**config.mk**
```make
export PLATFORM = ihp-sg13g2
export DESIGN_NAME = qeciphy_pchannel_responder
export DESIGN_NICKNAME = d
export VERILOG_FILES = /design/src/rtl/qeciphy_pchannel_responder.sv
export SDC_FILE = /design/constraint.sdc
export NUM_CORES = 1
export LEC_CHECK = 0
export ABC_AREA = 0
export BUFFER_PORTS_ARGS = -buffer_cell sg13g2_buf_2
export CAP_MARGIN = 20
export CORE_AREA = 20 20 83 86
export CTS_CLUSTER_DIAMETER = 50
export DETAILED_ROUTE_END_ITERATION = 7
export DIE_AREA = 0 0 103 106
export HOLD_SLACK_MARGIN = 0.06
export MAX_ROUTING_LAYER = Metal4
export PLACE_DENSITY = 0.82
export RECOVER_POWER = 25
export REMOVE_ABC_BUFFERS = 1
export SLEW_MARGIN = 5
export SYNTH_ARGS = -nofsm -noshare
export SYNTH_HDL_FRONTEND = slang
export SYNTH_SLANG_ARGS = --single-unit
```
**constraint.sdc**
```tcl
create_clock -name ACLK -period 1.3 [get_ports ACLK]
set_input_delay 0.065 -clock ACLK [delete_from_list [all_inputs] [get_ports ACLK]]
set_output_delay 0.065 -clock ACLK [all_outputs]
set_load 0.02 [all_outputs]
```
**src/rtl/qeciphy_pchannel_responder.sv**
```systemverilog
// Device-side P-channel responder: answers PREQ/PSTATE with PACCEPT, sequences the link
// through link_en, drives PACTIVE as a wake hint and records sticky timeout/protocol errors.
module qeciphy_pchannel_responder #(
    parameter int TIMEOUT_CYCLES = 1024,
    parameter int CNT_W          = 16
) (
    input  logic ACLK,
    input  logic ARSTn,
    input  logic PREQ,
    input  logic PSTATE,
    output logic PACCEPT,
    output logic PACTIVE,
    output logic link_en,
    input  logic link_up,
    input  logic tx_idle,
    input  logic wake_req,
    output logic cur_state,
    output logic timeout_err,
    output logic proto_err
);

    typedef enum logic [2:0] {
        ST_OFF,
        ST_ON_UP,
        ST_ON,
        ST_DRAIN,
        ST_DOWN,
        ST_ACCEPT
    } state_t;

    localparam logic [CNT_W-1:0] CNT_LAST = CNT_W'(TIMEOUT_CYCLES - 1);

    state_t           state_q, state_d;
    logic [CNT_W-1:0] cnt_q, cnt_d;
    logic             preq_q;
    logic             rise_q, rise_d;
    logic             tgt_q, tgt_d;
    logic             paccept_q, paccept_d;
    logic             link_en_q, link_en_d;
    logic             cur_state_q, cur_state_d;
    logic             timeout_err_q, timeout_err_d;
    logic             proto_err_q, proto_err_d;
    logic             pactive_q;
    logic             idle_st;
    logic             in_transition;
    logic             cnt_done;

    assign idle_st       = (state_q == ST_OFF) || (state_q == ST_ON);
    assign in_transition = (state_q == ST_ON_UP) || (state_q == ST_DRAIN) || (state_q == ST_DOWN);
    assign cnt_done      = (cnt_q >= CNT_LAST);

    // A PREQ rise is only meaningful from a stable state; rises during a
    // transition or while accepting are ignored and never disturb the target.
    assign rise_d = PREQ & ~preq_q & idle_st;
    assign tgt_d  = rise_d ? PSTATE : tgt_q;

    always_comb begin
        state_d       = state_q;
        cnt_d         = cnt_q;
        timeout_err_d = timeout_err_q;
        proto_err_d   = proto_err_q;
        unique case (state_q)
            ST_OFF: begin
                cnt_d = '0;
                if (rise_q) state_d = tgt_q ? ST_ON_UP : ST_ACCEPT;
            end
            ST_ON: begin
                cnt_d = '0;
                if (rise_q) state_d = tgt_q ? ST_ACCEPT : ST_DRAIN;
            end
            ST_ON_UP: begin
                if (link_up) begin
                    state_d = ST_ACCEPT;
                end else if (cnt_done) begin
                    state_d       = ST_ACCEPT;
                    timeout_err_d = 1'b1;
                end
            end
            ST_DRAIN: begin
                // Timeout wins here: moving to DOWN would not complete the request.
                if (cnt_done) begin
                    state_d       = ST_ACCEPT;
                    timeout_err_d = 1'b1;
                end else if (tx_idle) begin
                    state_d = ST_DOWN;
                end
            end
            ST_DOWN: begin
                if (!link_up) begin
                    state_d = ST_ACCEPT;
                end else if (cnt_done) begin
                    state_d       = ST_ACCEPT;
                    timeout_err_d = 1'b1;
                end
            end
            ST_ACCEPT: begin
                cnt_d = '0;
                if (!PREQ) state_d = tgt_q ? ST_ON : ST_OFF;
            end
            default: begin
                state_d = ST_OFF;
                cnt_d   = '0;
            end
        endcase

        // The counter spans the whole transition (DRAIN into DOWN) and saturates.
        if (in_transition) begin
            if (!PREQ) proto_err_d = 1'b1;
            if (state_d == ST_ACCEPT)  cnt_d = '0;
            else if (cnt_q != '1)      cnt_d = cnt_q + CNT_W'(1);
        end

        paccept_d   = (state_d == ST_ACCEPT);
        link_en_d   = (state_d == ST_ON_UP) || (state_d == ST_ON) || (state_d == ST_DRAIN) ||
                      ((state_d == ST_ACCEPT) && tgt_q);
        cur_state_d = (state_d == ST_ACCEPT) ? tgt_q : cur_state_q;
    end

    always_ff @(posedge ACLK or negedge ARSTn) begin
        if (!ARSTn) begin
            state_q       <= ST_OFF;
            cnt_q         <= '0;
            preq_q        <= 1'b0;
            rise_q        <= 1'b0;
            tgt_q         <= 1'b0;
            paccept_q     <= 1'b0;
            link_en_q     <= 1'b0;
            cur_state_q   <= 1'b0;
            timeout_err_q <= 1'b0;
            proto_err_q   <= 1'b0;
            pactive_q     <= 1'b0;
        end else begin
            state_q       <= state_d;
            cnt_q         <= cnt_d;
            preq_q        <= PREQ;
            rise_q        <= rise_d;
            tgt_q         <= tgt_d;
            paccept_q     <= paccept_d;
            link_en_q     <= link_en_d;
            cur_state_q   <= cur_state_d;
            timeout_err_q <= timeout_err_d;
            proto_err_q   <= proto_err_d;
            pactive_q     <= wake_req | link_up;
        end
    end

    assign PACCEPT     = paccept_q;
    assign PACTIVE     = pactive_q;
    assign link_en     = link_en_q;
    assign cur_state   = cur_state_q;
    assign timeout_err = timeout_err_q;
    assign proto_err   = proto_err_q;

endmodule

```
**ihp-sg13g2_excerpts/config.mk**
```make
# From ihp-sg13g2/config.mk (excerpt)
# A value set with ?= is a default, which the design's own settings replace.
export DONT_USE_CELLS += \
sg13g2_lgcp_1 \
sg13g2_sighold \
sg13g2_slgcp_1 \
sg13g2_dfrbp_2
export IO_PLACER_V ?= Metal2
export IO_PLACER_H ?= Metal3
export MIN_ROUTING_LAYER    ?= Metal2
export MAX_ROUTING_LAYER    ?= Metal5
```
**ihp-sg13g2_excerpts/tech.lef**
```lef
# From ihp-sg13g2/lef/sg13g2_tech.lef (excerpt)
LAYER Metal2
  TYPE ROUTING ;
  DIRECTION VERTICAL ;
  PITCH 0.48 ;
  WIDTH 0.20 ;
END Metal2
LAYER Metal3
  TYPE ROUTING ;
  DIRECTION HORIZONTAL ;
  PITCH 0.42 ;
  WIDTH 0.20 ;
END Metal3
LAYER Metal4
  TYPE ROUTING ;
  DIRECTION VERTICAL ;
  PITCH 0.48 ;
  WIDTH 0.20 ;
END Metal4
LAYER Metal5
  TYPE ROUTING ;
  DIRECTION HORIZONTAL ;
  PITCH 0.42 ;
  WIDTH 0.20 ;
END Metal5
# From ihp-sg13g2/lef/sg13g2_stdcell.lef (excerpt)
SITE CoreSite
  CLASS CORE ;
  SIZE 0.48 BY 3.78 ;
END CoreSite
```
**ihp-sg13g2_excerpts/setRC.tcl**
```tcl
# From ihp-sg13g2/setRC.tcl (excerpt)
# kohm/um and pF/um, for estimates until the routed wires are extracted.
set_layer_rc -layer Metal2 -resistance 2.53519E-03 -capacitance 1.69121E-04
set_layer_rc -layer Metal3 -resistance 1.54329E-03 -capacitance 1.82832E-04
set_layer_rc -layer Metal4 -resistance 6.31424E-04 -capacitance 1.66454E-04
set_layer_rc -layer Metal5 -resistance 6.84051E-04 -capacitance 8.57431E-05
set_wire_rc -signal -resistance 2.07259E-03 -capacitance 1.73072E-04
set_wire_rc -clock -resistance 2.48603E-03 -capacitance 1.44812E-04
```
**ihp-sg13g2_excerpts/cells.lib**
```liberty
/* Excerpt of the cell library that the flow read, with its values unchanged. It holds, for a
   selection of cell families, the type with the most total area after synthesis. Some cells of the
   worst setup path after synthesis are included. Delay tables are given for some arcs of that path.
   Of an arc's conditions, only those that set its delay on the path are kept. Everything else is
   left out. */
/* ihp-sg13g2/lib/sg13g2_stdcell_typ_1p20V_25C.lib */
library (sg13g2_stdcell_typ_1p20V_25C) {
  delay_model : table_lookup;
  capacitive_load_unit (1,pf);
  leakage_power_unit : "1pW";
  time_unit : "1ns";
  voltage_unit : "1V";
  nom_temperature : 25;
  nom_voltage : 1.2;
  operating_conditions (sg13g2_stdcell_typ_1p20V_25C) {
    process : 1;
    temperature : 25;
    voltage : 1.2;
  }
  lu_table_template (TIMING_DELAY_7x7ds1) {
    variable_1 : input_net_transition;
    variable_2 : total_output_net_capacitance;
  }
  cell (sg13g2_dfrbpq_1) {
    area : 48.9888;
    cell_leakage_power : 510.516;
    pin (Q) {
      direction : "output";
      function : "IQ";
    }
    pin (CLK) {
      direction : "input";
      capacitance : 0.00276968;
      rise_capacitance : 0.00296935;
      fall_capacitance : 0.00253673;
    }
    pin (D) {
      direction : "input";
      capacitance : 0.00141962;
      rise_capacitance : 0.00140953;
      fall_capacitance : 0.00142972;
    }
    pin (RESET_B) {
      direction : "input";
      capacitance : 0.00508666;
      rise_capacitance : 0.00509659;
      fall_capacitance : 0.00507838;
    }
    ff (IQ,IQN) {
      clear : "RESET_B'";
      clocked_on : "CLK";
      next_state : "D";
    }
  }
  cell (sg13g2_mux2_1) {
    area : 18.144;
    pin (X) {
      direction : "output";
      function : "(!S*A0)+(S*A1)";
      timing () {
        related_pin : "S";
        timing_sense : negative_unate;
        timing_type : combinational;
        when : "(A0 * !A1)";
        cell_fall (TIMING_DELAY_7x7ds1) {
          index_1 ("0.0186, 0.0966, 0.174, 0.3294, 0.6408, 1.263, 2.5074");
          index_2 ("0.001, 0.0234, 0.039, 0.0648, 0.108, 0.18, 0.3");
          values ( \
            "0.138607, 0.204684, 0.240811, 0.299048, 0.395457, 0.555442, 0.821987", \
            "0.171992, 0.237997, 0.274246, 0.332492, 0.428918, 0.58914, 0.855724", \
            "0.193266, 0.259153, 0.295551, 0.353757, 0.450214, 0.610351, 0.876965", \
            "0.223782, 0.289763, 0.326061, 0.384371, 0.480781, 0.640974, 0.90745", \
            "0.268417, 0.334422, 0.370815, 0.429111, 0.525507, 0.685743, 0.952196", \
            "0.330238, 0.396961, 0.433315, 0.491585, 0.588106, 0.748273, 1.01484", \
            "0.412935, 0.481315, 0.517845, 0.576458, 0.672935, 0.833431, 1.0999" \
          );
        }
      }
    }
    pin (A0) {
      direction : "input";
      capacitance : 0.00278055;
      rise_capacitance : 0.00282301;
      fall_capacitance : 0.00273808;
    }
    pin (A1) {
      direction : "input";
      capacitance : 0.00288461;
      rise_capacitance : 0.0029269;
      fall_capacitance : 0.00284232;
    }
    pin (S) {
      direction : "input";
      capacitance : 0.00505031;
      rise_capacitance : 0.00509659;
      fall_capacitance : 0.00500403;
    }
  }
  cell (sg13g2_nand4_1) {
    area : 10.8864;
    pin (Y) {
      direction : "output";
      function : "!(A*B*C*D)";
      timing () {
        related_pin : "D";
        timing_sense : negative_unate;
        timing_type : combinational;
        cell_fall (TIMING_DELAY_7x7ds1) {
          index_1 ("0.0186, 0.0966, 0.174, 0.3294, 0.6408, 1.263, 2.5074");
          index_2 ("0.001, 0.0234, 0.039, 0.0648, 0.108, 0.18, 0.3");
          values ( \
            "0.0829563, 0.26089, 0.383439, 0.585524, 0.924268, 1.4886, 2.429", \
            "0.108794, 0.289985, 0.412895, 0.615797, 0.954387, 1.51909, 2.45905", \
            "0.1265, 0.313436, 0.436884, 0.639755, 0.978807, 1.54337, 2.48389", \
            "0.15249, 0.354015, 0.480567, 0.684932, 1.02435, 1.58912, 2.53059", \
            "0.187634, 0.422377, 0.557601, 0.77073, 1.11463, 1.68012, 2.62139", \
            "0.228723, 0.531543, 0.685669, 0.918641, 1.28188, 1.86062, 2.80524", \
            "0.284925, 0.693449, 0.885356, 1.15815, 1.56272, 2.18255, 3.1595" \
          );
        }
      }
    }
    pin (A) {
      direction : "input";
      capacitance : 0.00287103;
      rise_capacitance : 0.00290247;
      fall_capacitance : 0.00283958;
    }
    pin (B) {
      direction : "input";
      capacitance : 0.00301034;
      rise_capacitance : 0.00310698;
      fall_capacitance : 0.00291369;
    }
    pin (C) {
      direction : "input";
      capacitance : 0.00302907;
      rise_capacitance : 0.00313842;
      fall_capacitance : 0.00291972;
    }
    pin (D) {
      direction : "input";
      capacitance : 0.00299934;
      rise_capacitance : 0.00312127;
      fall_capacitance : 0.00287742;
    }
  }
  cell (sg13g2_nor2_1) {
    area : 7.2576;
    cell_leakage_power : 82.9235;
    pin (Y) {
      direction : "output";
      function : "!(A+B)";
    }
    pin (A) {
      direction : "input";
      capacitance : 0.00304068;
      rise_capacitance : 0.00301218;
      fall_capacitance : 0.00306918;
    }
    pin (B) {
      direction : "input";
      capacitance : 0.00291906;
      rise_capacitance : 0.00299277;
      fall_capacitance : 0.00284534;
    }
  }
  cell (sg13g2_xnor2_1) {
    area : 14.5152;
    cell_leakage_power : 194.767;
    pin (Y) {
      direction : "output";
      function : "!(A^B)";
    }
    pin (A) {
      direction : "input";
      capacitance : 0.00562179;
      rise_capacitance : 0.00565498;
      fall_capacitance : 0.0055886;
    }
    pin (B) {
      direction : "input";
      capacitance : 0.00508831;
      rise_capacitance : 0.00510961;
      fall_capacitance : 0.00506701;
    }
  }
}
```
# After elaboration in Yosys (flattened, before gate mapping)

Index checks and enable logic that the tools add are counted.

Word-level logic and storage cells: 62
Input port bits: 7
Register bits: 28

Multiplexer cells: 20
$lt $le $gt $ge: 1
Add/subtract/negate cells: 1
Bitwise operators: 5
Reduce and logical (&&, ||, !) cells: 12
Equality and inequality tests: 12

Operators by type and width:

| kind                  | count |
|---|---|
| $mux 16               | 4 |
| $mux 3                | 10 |
| $pmux 3 s6            | 1 |
| $add 16x1->16 const B | 1 |
| $ge 16x10->1 const B  | 1 |
| $ne 16x16->1 const B  | 1 |
| $eq 3x2->1 const B    | 4 |
| $eq 3x3->1 const B    | 3 |
| $eq 3x1->1 const B    | 2 |
| $logic_or 1x1->1      | 6 |
| $ne 2x2->1 const B    | 2 |
| $logic_not 3->1       | 1 |
| $mux 1                | 3 |
| $pmux 1 s3            | 1 |
| $reduce_and 3->1      | 1 |
| $reduce_bool 3->1     | 1 |
| $reduce_or 3->1       | 1 |
| $and 1x1->1           | 2 |
| $mux 2                | 1 |
| $not 1->1             | 2 |
| $reduce_and 2->1      | 1 |
| $logic_and 1x1->1     | 1 |
| $or 1x1->1            | 1 |

# Longest topological paths before layout

Depth in word-level cells: 8
Mapped depth: 7
Depth with buffers taken out: 5

# Worst setup path after synthesis

OpenSTA, ideal clock, no wires.

Path kind: reg-to-reg
From: register cnt_q[0]
To: register cur_state_q, in the netlist cur_state
Setup slack: 0.241 ns
Data required time: 1.178 ns
Path buffers: 0
Data arrival time: 0.937 ns
Clock period less this slack: 1.059 ns
Stages on the path, launching flop included: 6
Library setup time: 0.122 ns
Path through: dfrbpq_1 > nand4_1 > nor3_2 > nand2_2 > o21ai_1 > mux2_1

Cells in the longest elaborated chain, start to end: 5
Elaborated cells between the ends (all ways): 7

Ends and longest elaborated chain:

| item                             | RTL line | text |
|---|---|---|
| start: declaration               | 34       | `logic [CNT_W-1:0] cnt_q, cnt_d;` |
| start signal: assignment         | 134      | `cnt_q <= cnt_d;` |
| $ge 16x10->1 (*)                 | 50       | `assign cnt_done = (cnt_q >= CNT_LAST);` |
| $mux 3                           | 74, 91   |  |
| $mux 3, on equally long branches | 89, 72   |  |
| $pmux 3 s6 (*)                   | 62       | `unique case (state_q)` |
| $eq 3x3->1 (*)                   | -        |  |
| net paccept_d                    | 38       | `logic paccept_q, paccept_d;` |
| end signal: assignment           | 140      | `cur_state_q <= cur_state_d;` |
| end: declaration                 | 40       | `logic cur_state_q, cur_state_d;` |

Mark *: on every way through the listed nets, which the timed path passes. The rest lies on a longest branch.
A chain may end at the register's enable or synchronous reset.

# Final worst setup path

From: input port PREQ
To: register cnt_q[3]

Cells in the longest elaborated chain, start to end: 5

Ends and longest elaborated chain:

| item               | RTL line | text |
|---|---|---|
| start: declaration | 9        | `input logic PREQ,` |
| $mux 3             | 98       | `if (!PREQ) state_d = tgt_q ? ST_ON : ST_OFF;` |
| $pmux 3 s6         | 62       |  |
| $eq 3x3->1         | 109      | `if (state_d == ST_ACCEPT) cnt_d = '0;` |
| $mux 16            | 109      |  |
| $mux 16            | 107      | `if (in_transition) begin` |
| net cnt_d[3]       | 34       |  |

The timed path passes the listed nets, and every way through them passes these cells.

# The excerpt's cells in the synthesized netlist

Instances and area:

| cell type                     | count | area of all instances (sq um) |
|---|---|---|
| dfrbpq_1                      | 22    | 1,077.8 |
| nor2_1                        | 12    | 87.1 |
| xnor2_1                       | 5     | 72.6 |
| mux2_1                        | 2     | 36.3 |
| nand4_1                       | 2     | 21.8 |
| types not in the excerpt (22) | 63    | 600.5 |
| total                         | 106   | 1,895.9 |

# Worst setup path after synthesis, arc by arc

OpenSTA, ideal clock, no wires.

Path kind: reg-to-reg
Clock arrival at the launching flip-flop: 0.0000 ns

Arc by arc:

| cell type | timing arc | edges      | input slew (ns) | fanout | load capacitance (pF) | arc delay (ns) |
|---|---|---|---|---|---|---|
| dfrbpq_1  | CLK->Q     | rise->rise | 0.0000          | 5      | 0.0174                | 0.1951 |
| nand4_1   | D->Y       | rise->fall | 0.0802          | 5      | 0.0196                | 0.2535 |
| nor3_2    | A->Y       | fall->rise | 0.2455          | 4      | 0.0148                | 0.1859 |
| nand2_2   | A->Y       | rise->fall | 0.1424          | 2      | 0.0059                | 0.0702 |
| o21ai_1   | B1->Y      | fall->rise | 0.0512          | 2      | 0.0065                | 0.0573 |
| mux2_1    | S->X       | rise->fall | 0.1039          | 1      | 0.0014                | 0.1753 |

Data arrival time: 0.9373 ns
Data required time: 1.1779 ns
Setup slack: 0.2407 ns

==> impl_metrics.ini <==
[cells_and_area]
n_antenna_cell = 0
fin_util_pct = 57.2
final_nets = 143
drive_gt1_share_pct = 14.0
fillCellCount = 216
syn2layout_area_growth_pct = 13.9

[synthesis]
synth_common_cells = dfrbpq_1 (22), nor2_1 (12), nand2_1 (9), inv_1 (8)
synth-seq-area-share_pct = 56.8
synth.largest_area_cell = dfrbpq_1
yosys_warnings = 1
synth.distinct_cells = 27
netlist_instances = 106
synth-main-ff-cell = dfrbpq_1
synth.most_common_cell = dfrbpq_1
synth_area_leaders = dfrbpq_1 (57%), nor2_1 (4.6%), xnor2_1 (3.8%), nand2_1 (3.4%), xor2_1 (3.1%)
ys_ff_latch = 22
synth_top_area_share_pct = 56.8
syn-cell-area_mm2 = 0.00190
syn_area_per_cell_um2 = 17.9

[placed_design]
pre_cts_slack_ns = 0.0447
routabilityCongestion = 0.600
io_buffers = 12
dp_hpwl_um = 2180

[clock_network]
cts_tree = built
clk_path_buf_depth = 2
ctsRootBufferMaster = buf_2
clock_sinks = 22
cts_htree_levels = 2
worstSkewPairLatency_ns = 0.20
tritoncts.num_buffers = 5
clk_pin_slew_ns = 0.06

[pwr]
powerDensity_mw_per_mm2 = 919
ir_drop_v = 0.00674
power_w = 0.00198
leakagePower_nw = 109

[floorplan]
die_width_um = 103
dieArea_mm2 = 0.0109
num_rows = 16
tap_cells = 0
core-area_mm2 = 0.00377
initial_core_util_pct = 50.2
io_pins = 13
fp.dieH_um = 106

[setup_path]
worstPathArrival_ns = 1.30
crit_chain = dlygate4sd3_1, buf_2, mux2_1, a221oi_1, a21o_1, a22oi_1, buf_1, nor2_1
worstPathMaxFanout = 5
r2r_start = state_q[2]$_DFF_PN0_
reg2regPathDepth = 6
critPathLaunchType = primary input
critPathTopFamily = buffers and inverters
r2r-end = cur_state$_DFFE_PN0P_
critPathCaptureType = flop
r2r_slack_ns = 0.08
required_ns = 1.38
path_class = in2reg
crit_slowest_cell = dlygate4sd3_1
worstPathBufferInverterCount = 3
crit_path_max_incr_delay_ns = 0.36

[grt]
antenna_found_initial = 0
grt_pass1_vias = 796
grt-ovfl-total = 0
grt_pass1_wl_um = 4640
grt_max_degree = 9
grt_usage_pct = 5.60

[worst_hold_path]
hold_class = in2reg
holdPathStages = 4
min-delay-start = tx_idle
min_to = state_q[1]$_DFF_PN0_

[sta]
rsz0062_at_grt = no
max_freq_mhz = 818
fin_tns_setup_ns = 0
finalSetupViolCount = 0
slew_viol_final = 0
finalWorstSetupSlack_ns = 0.0781
finalCritPeriodShare_pct = 94.0
slew_headroom_pct = 90.2
period_needed_ns = 1.22
hold_viol = 0
worst_slew_pin_slew_ns = 0.246
skew_ns = 0.00378
fanout_violations = 0

[route]
drt_wl_total_um = 2790
metal2_length_um = 1560
metal4WireLength_um = 47
drt-initial-drc-count = 69
drc = 0
first_pass_iters = 3
vias = 793
viasPerCell = 5.83
drtAntennaViolNets = 0
wl_metal3_um = 1180
wire_per_inst_um = 20.5

[run]
max-cap-violations = 0

[status]
status = finished clean
## timing repair
item / CTS / global route
endpoints found under the hold margin: 3 / 0
hold buffers: 4 / 0
endpoints found under the setup margin: 0 / 8
resized for setup: 0 / 0
setup buffers: 0 / 3
## state kept, by name, summed over array words and instances (netlist names)
register	count
cnt_q	10
state_q	3
PACCEPT	1
PACTIVE	1
cur_state	1
link_en	1
preq_q	1
proto_err	1
rise_q	1
tgt_q	1
timeout_err	1
## kinds of logic after synthesis
| kind of cell | share of synthesized area (%) |
|---|---|
| compound gates | 8.13 |
| simple gates | 21.9 |
| flops | 56.8 |
| buf+inv | 4.31 |
| mux | 1.91 |
| xor+xnor | 6.89 |
## layer usage
metal	global-route usage, %	vias to the layer above	part of all wire, %
Metal4	0	0	1.7
Metal1	-	429	-
Metal2	10.4	352	56
Metal5	-	-	0
Metal3	6.19	12	42
## through the flow
stage	hold slack [ns]	std cells	cell area, µm²
after global routing	0.126	136	2160
final	0.124	136	2160
after global placement	0.189	122	2020
after detailed placement	0.195	122	2020
after floorplan	0.0972	103	1860
after CTS	0.0980	133	2140
## placed cells by master, fill, tap and decap left out
| cell | count |
|---|---|
| nor3_2 | 1 |
| or3_2 | 1 |
| and3_1 | 1 |
| nor3_1 | 3 |
| and2_1 | 1 |
| nor2b_1 | 5 |
| buf_2 | 16 |
| nand4_1 | 2 |
| buf_1 | 11 |
| mux2_1 | 2 |
| nand2_1 | 9 |
| a221oi_1 | 1 |
| nor4_1 | 1 |
| nor2_1 | 12 |
| nand2_2 | 1 |
| nand3_1 | 3 |
| o21ai_1 | 5 |
| xor2_1 | 4 |
| inv_1 | 10 |
| or2_1 | 3 |
| nand3b_1 | 1 |
| a22oi_1 | 3 |
| dlygate4sd3_1 | 4 |
| xnor2_1 | 5 |
| a21oi_1 | 4 |
| dfrbpq_1 | 22 |
| nand2b_1 | 3 |
| a21o_1 | 2 |
## report_power, final
group	internal (W)	switching [W]
sequential	0.00110	0.0000800
combinational	0.000263	0.000323
clock	0.0000814	0.000137
## tightest hold or removal path: cells and delay by family
family        cells  cell delay [ns]
buf+inv           2             0.11
simple gates      2             0.12
## final cells by class
class,instances,area (µm²),area share [%]
Multi-Input combinational cell,73,737,34.1
Sequential cell,22,1080,49.9
Clock buffer,5,45.4,2.10
Timing Repair Buffer,26,245,11.3
Inverter,8,43.5,2.02
Clock inverter,2,10.9,0.504
## worst max path at each step
| stage | from | end | slack (ns) | depth (start not counted) |
|---|---|---|---|---|
| floorplan | state_q[2]$_DFF_PN0_ | cnt_q[1]$_DFF_PN0_ | 0.20 | 5 |
| global placement | state_q[2]$_DFF_PN0_ | cnt_q[3]$_DFF_PN0_ | 0.09 | 6 |
| detailed placement | state_q[2]$_DFF_PN0_ | cnt_q[1]$_DFF_PN0_ | 0.04 | 6 |
| CTS | state_q[2]$_DFF_PN0_ | cnt_q[1]$_DFF_PN0_ | 0.02 | 6 |
| global route | state_q[2]$_DFF_PN0_ | cnt_q[1]$_DFF_PN0_ | 0.005 | 7 |
| finish | PREQ | cnt_q[3]$_DFF_PN0_ | 0.08 | 8 |
(Power assumes the default switching activity.)
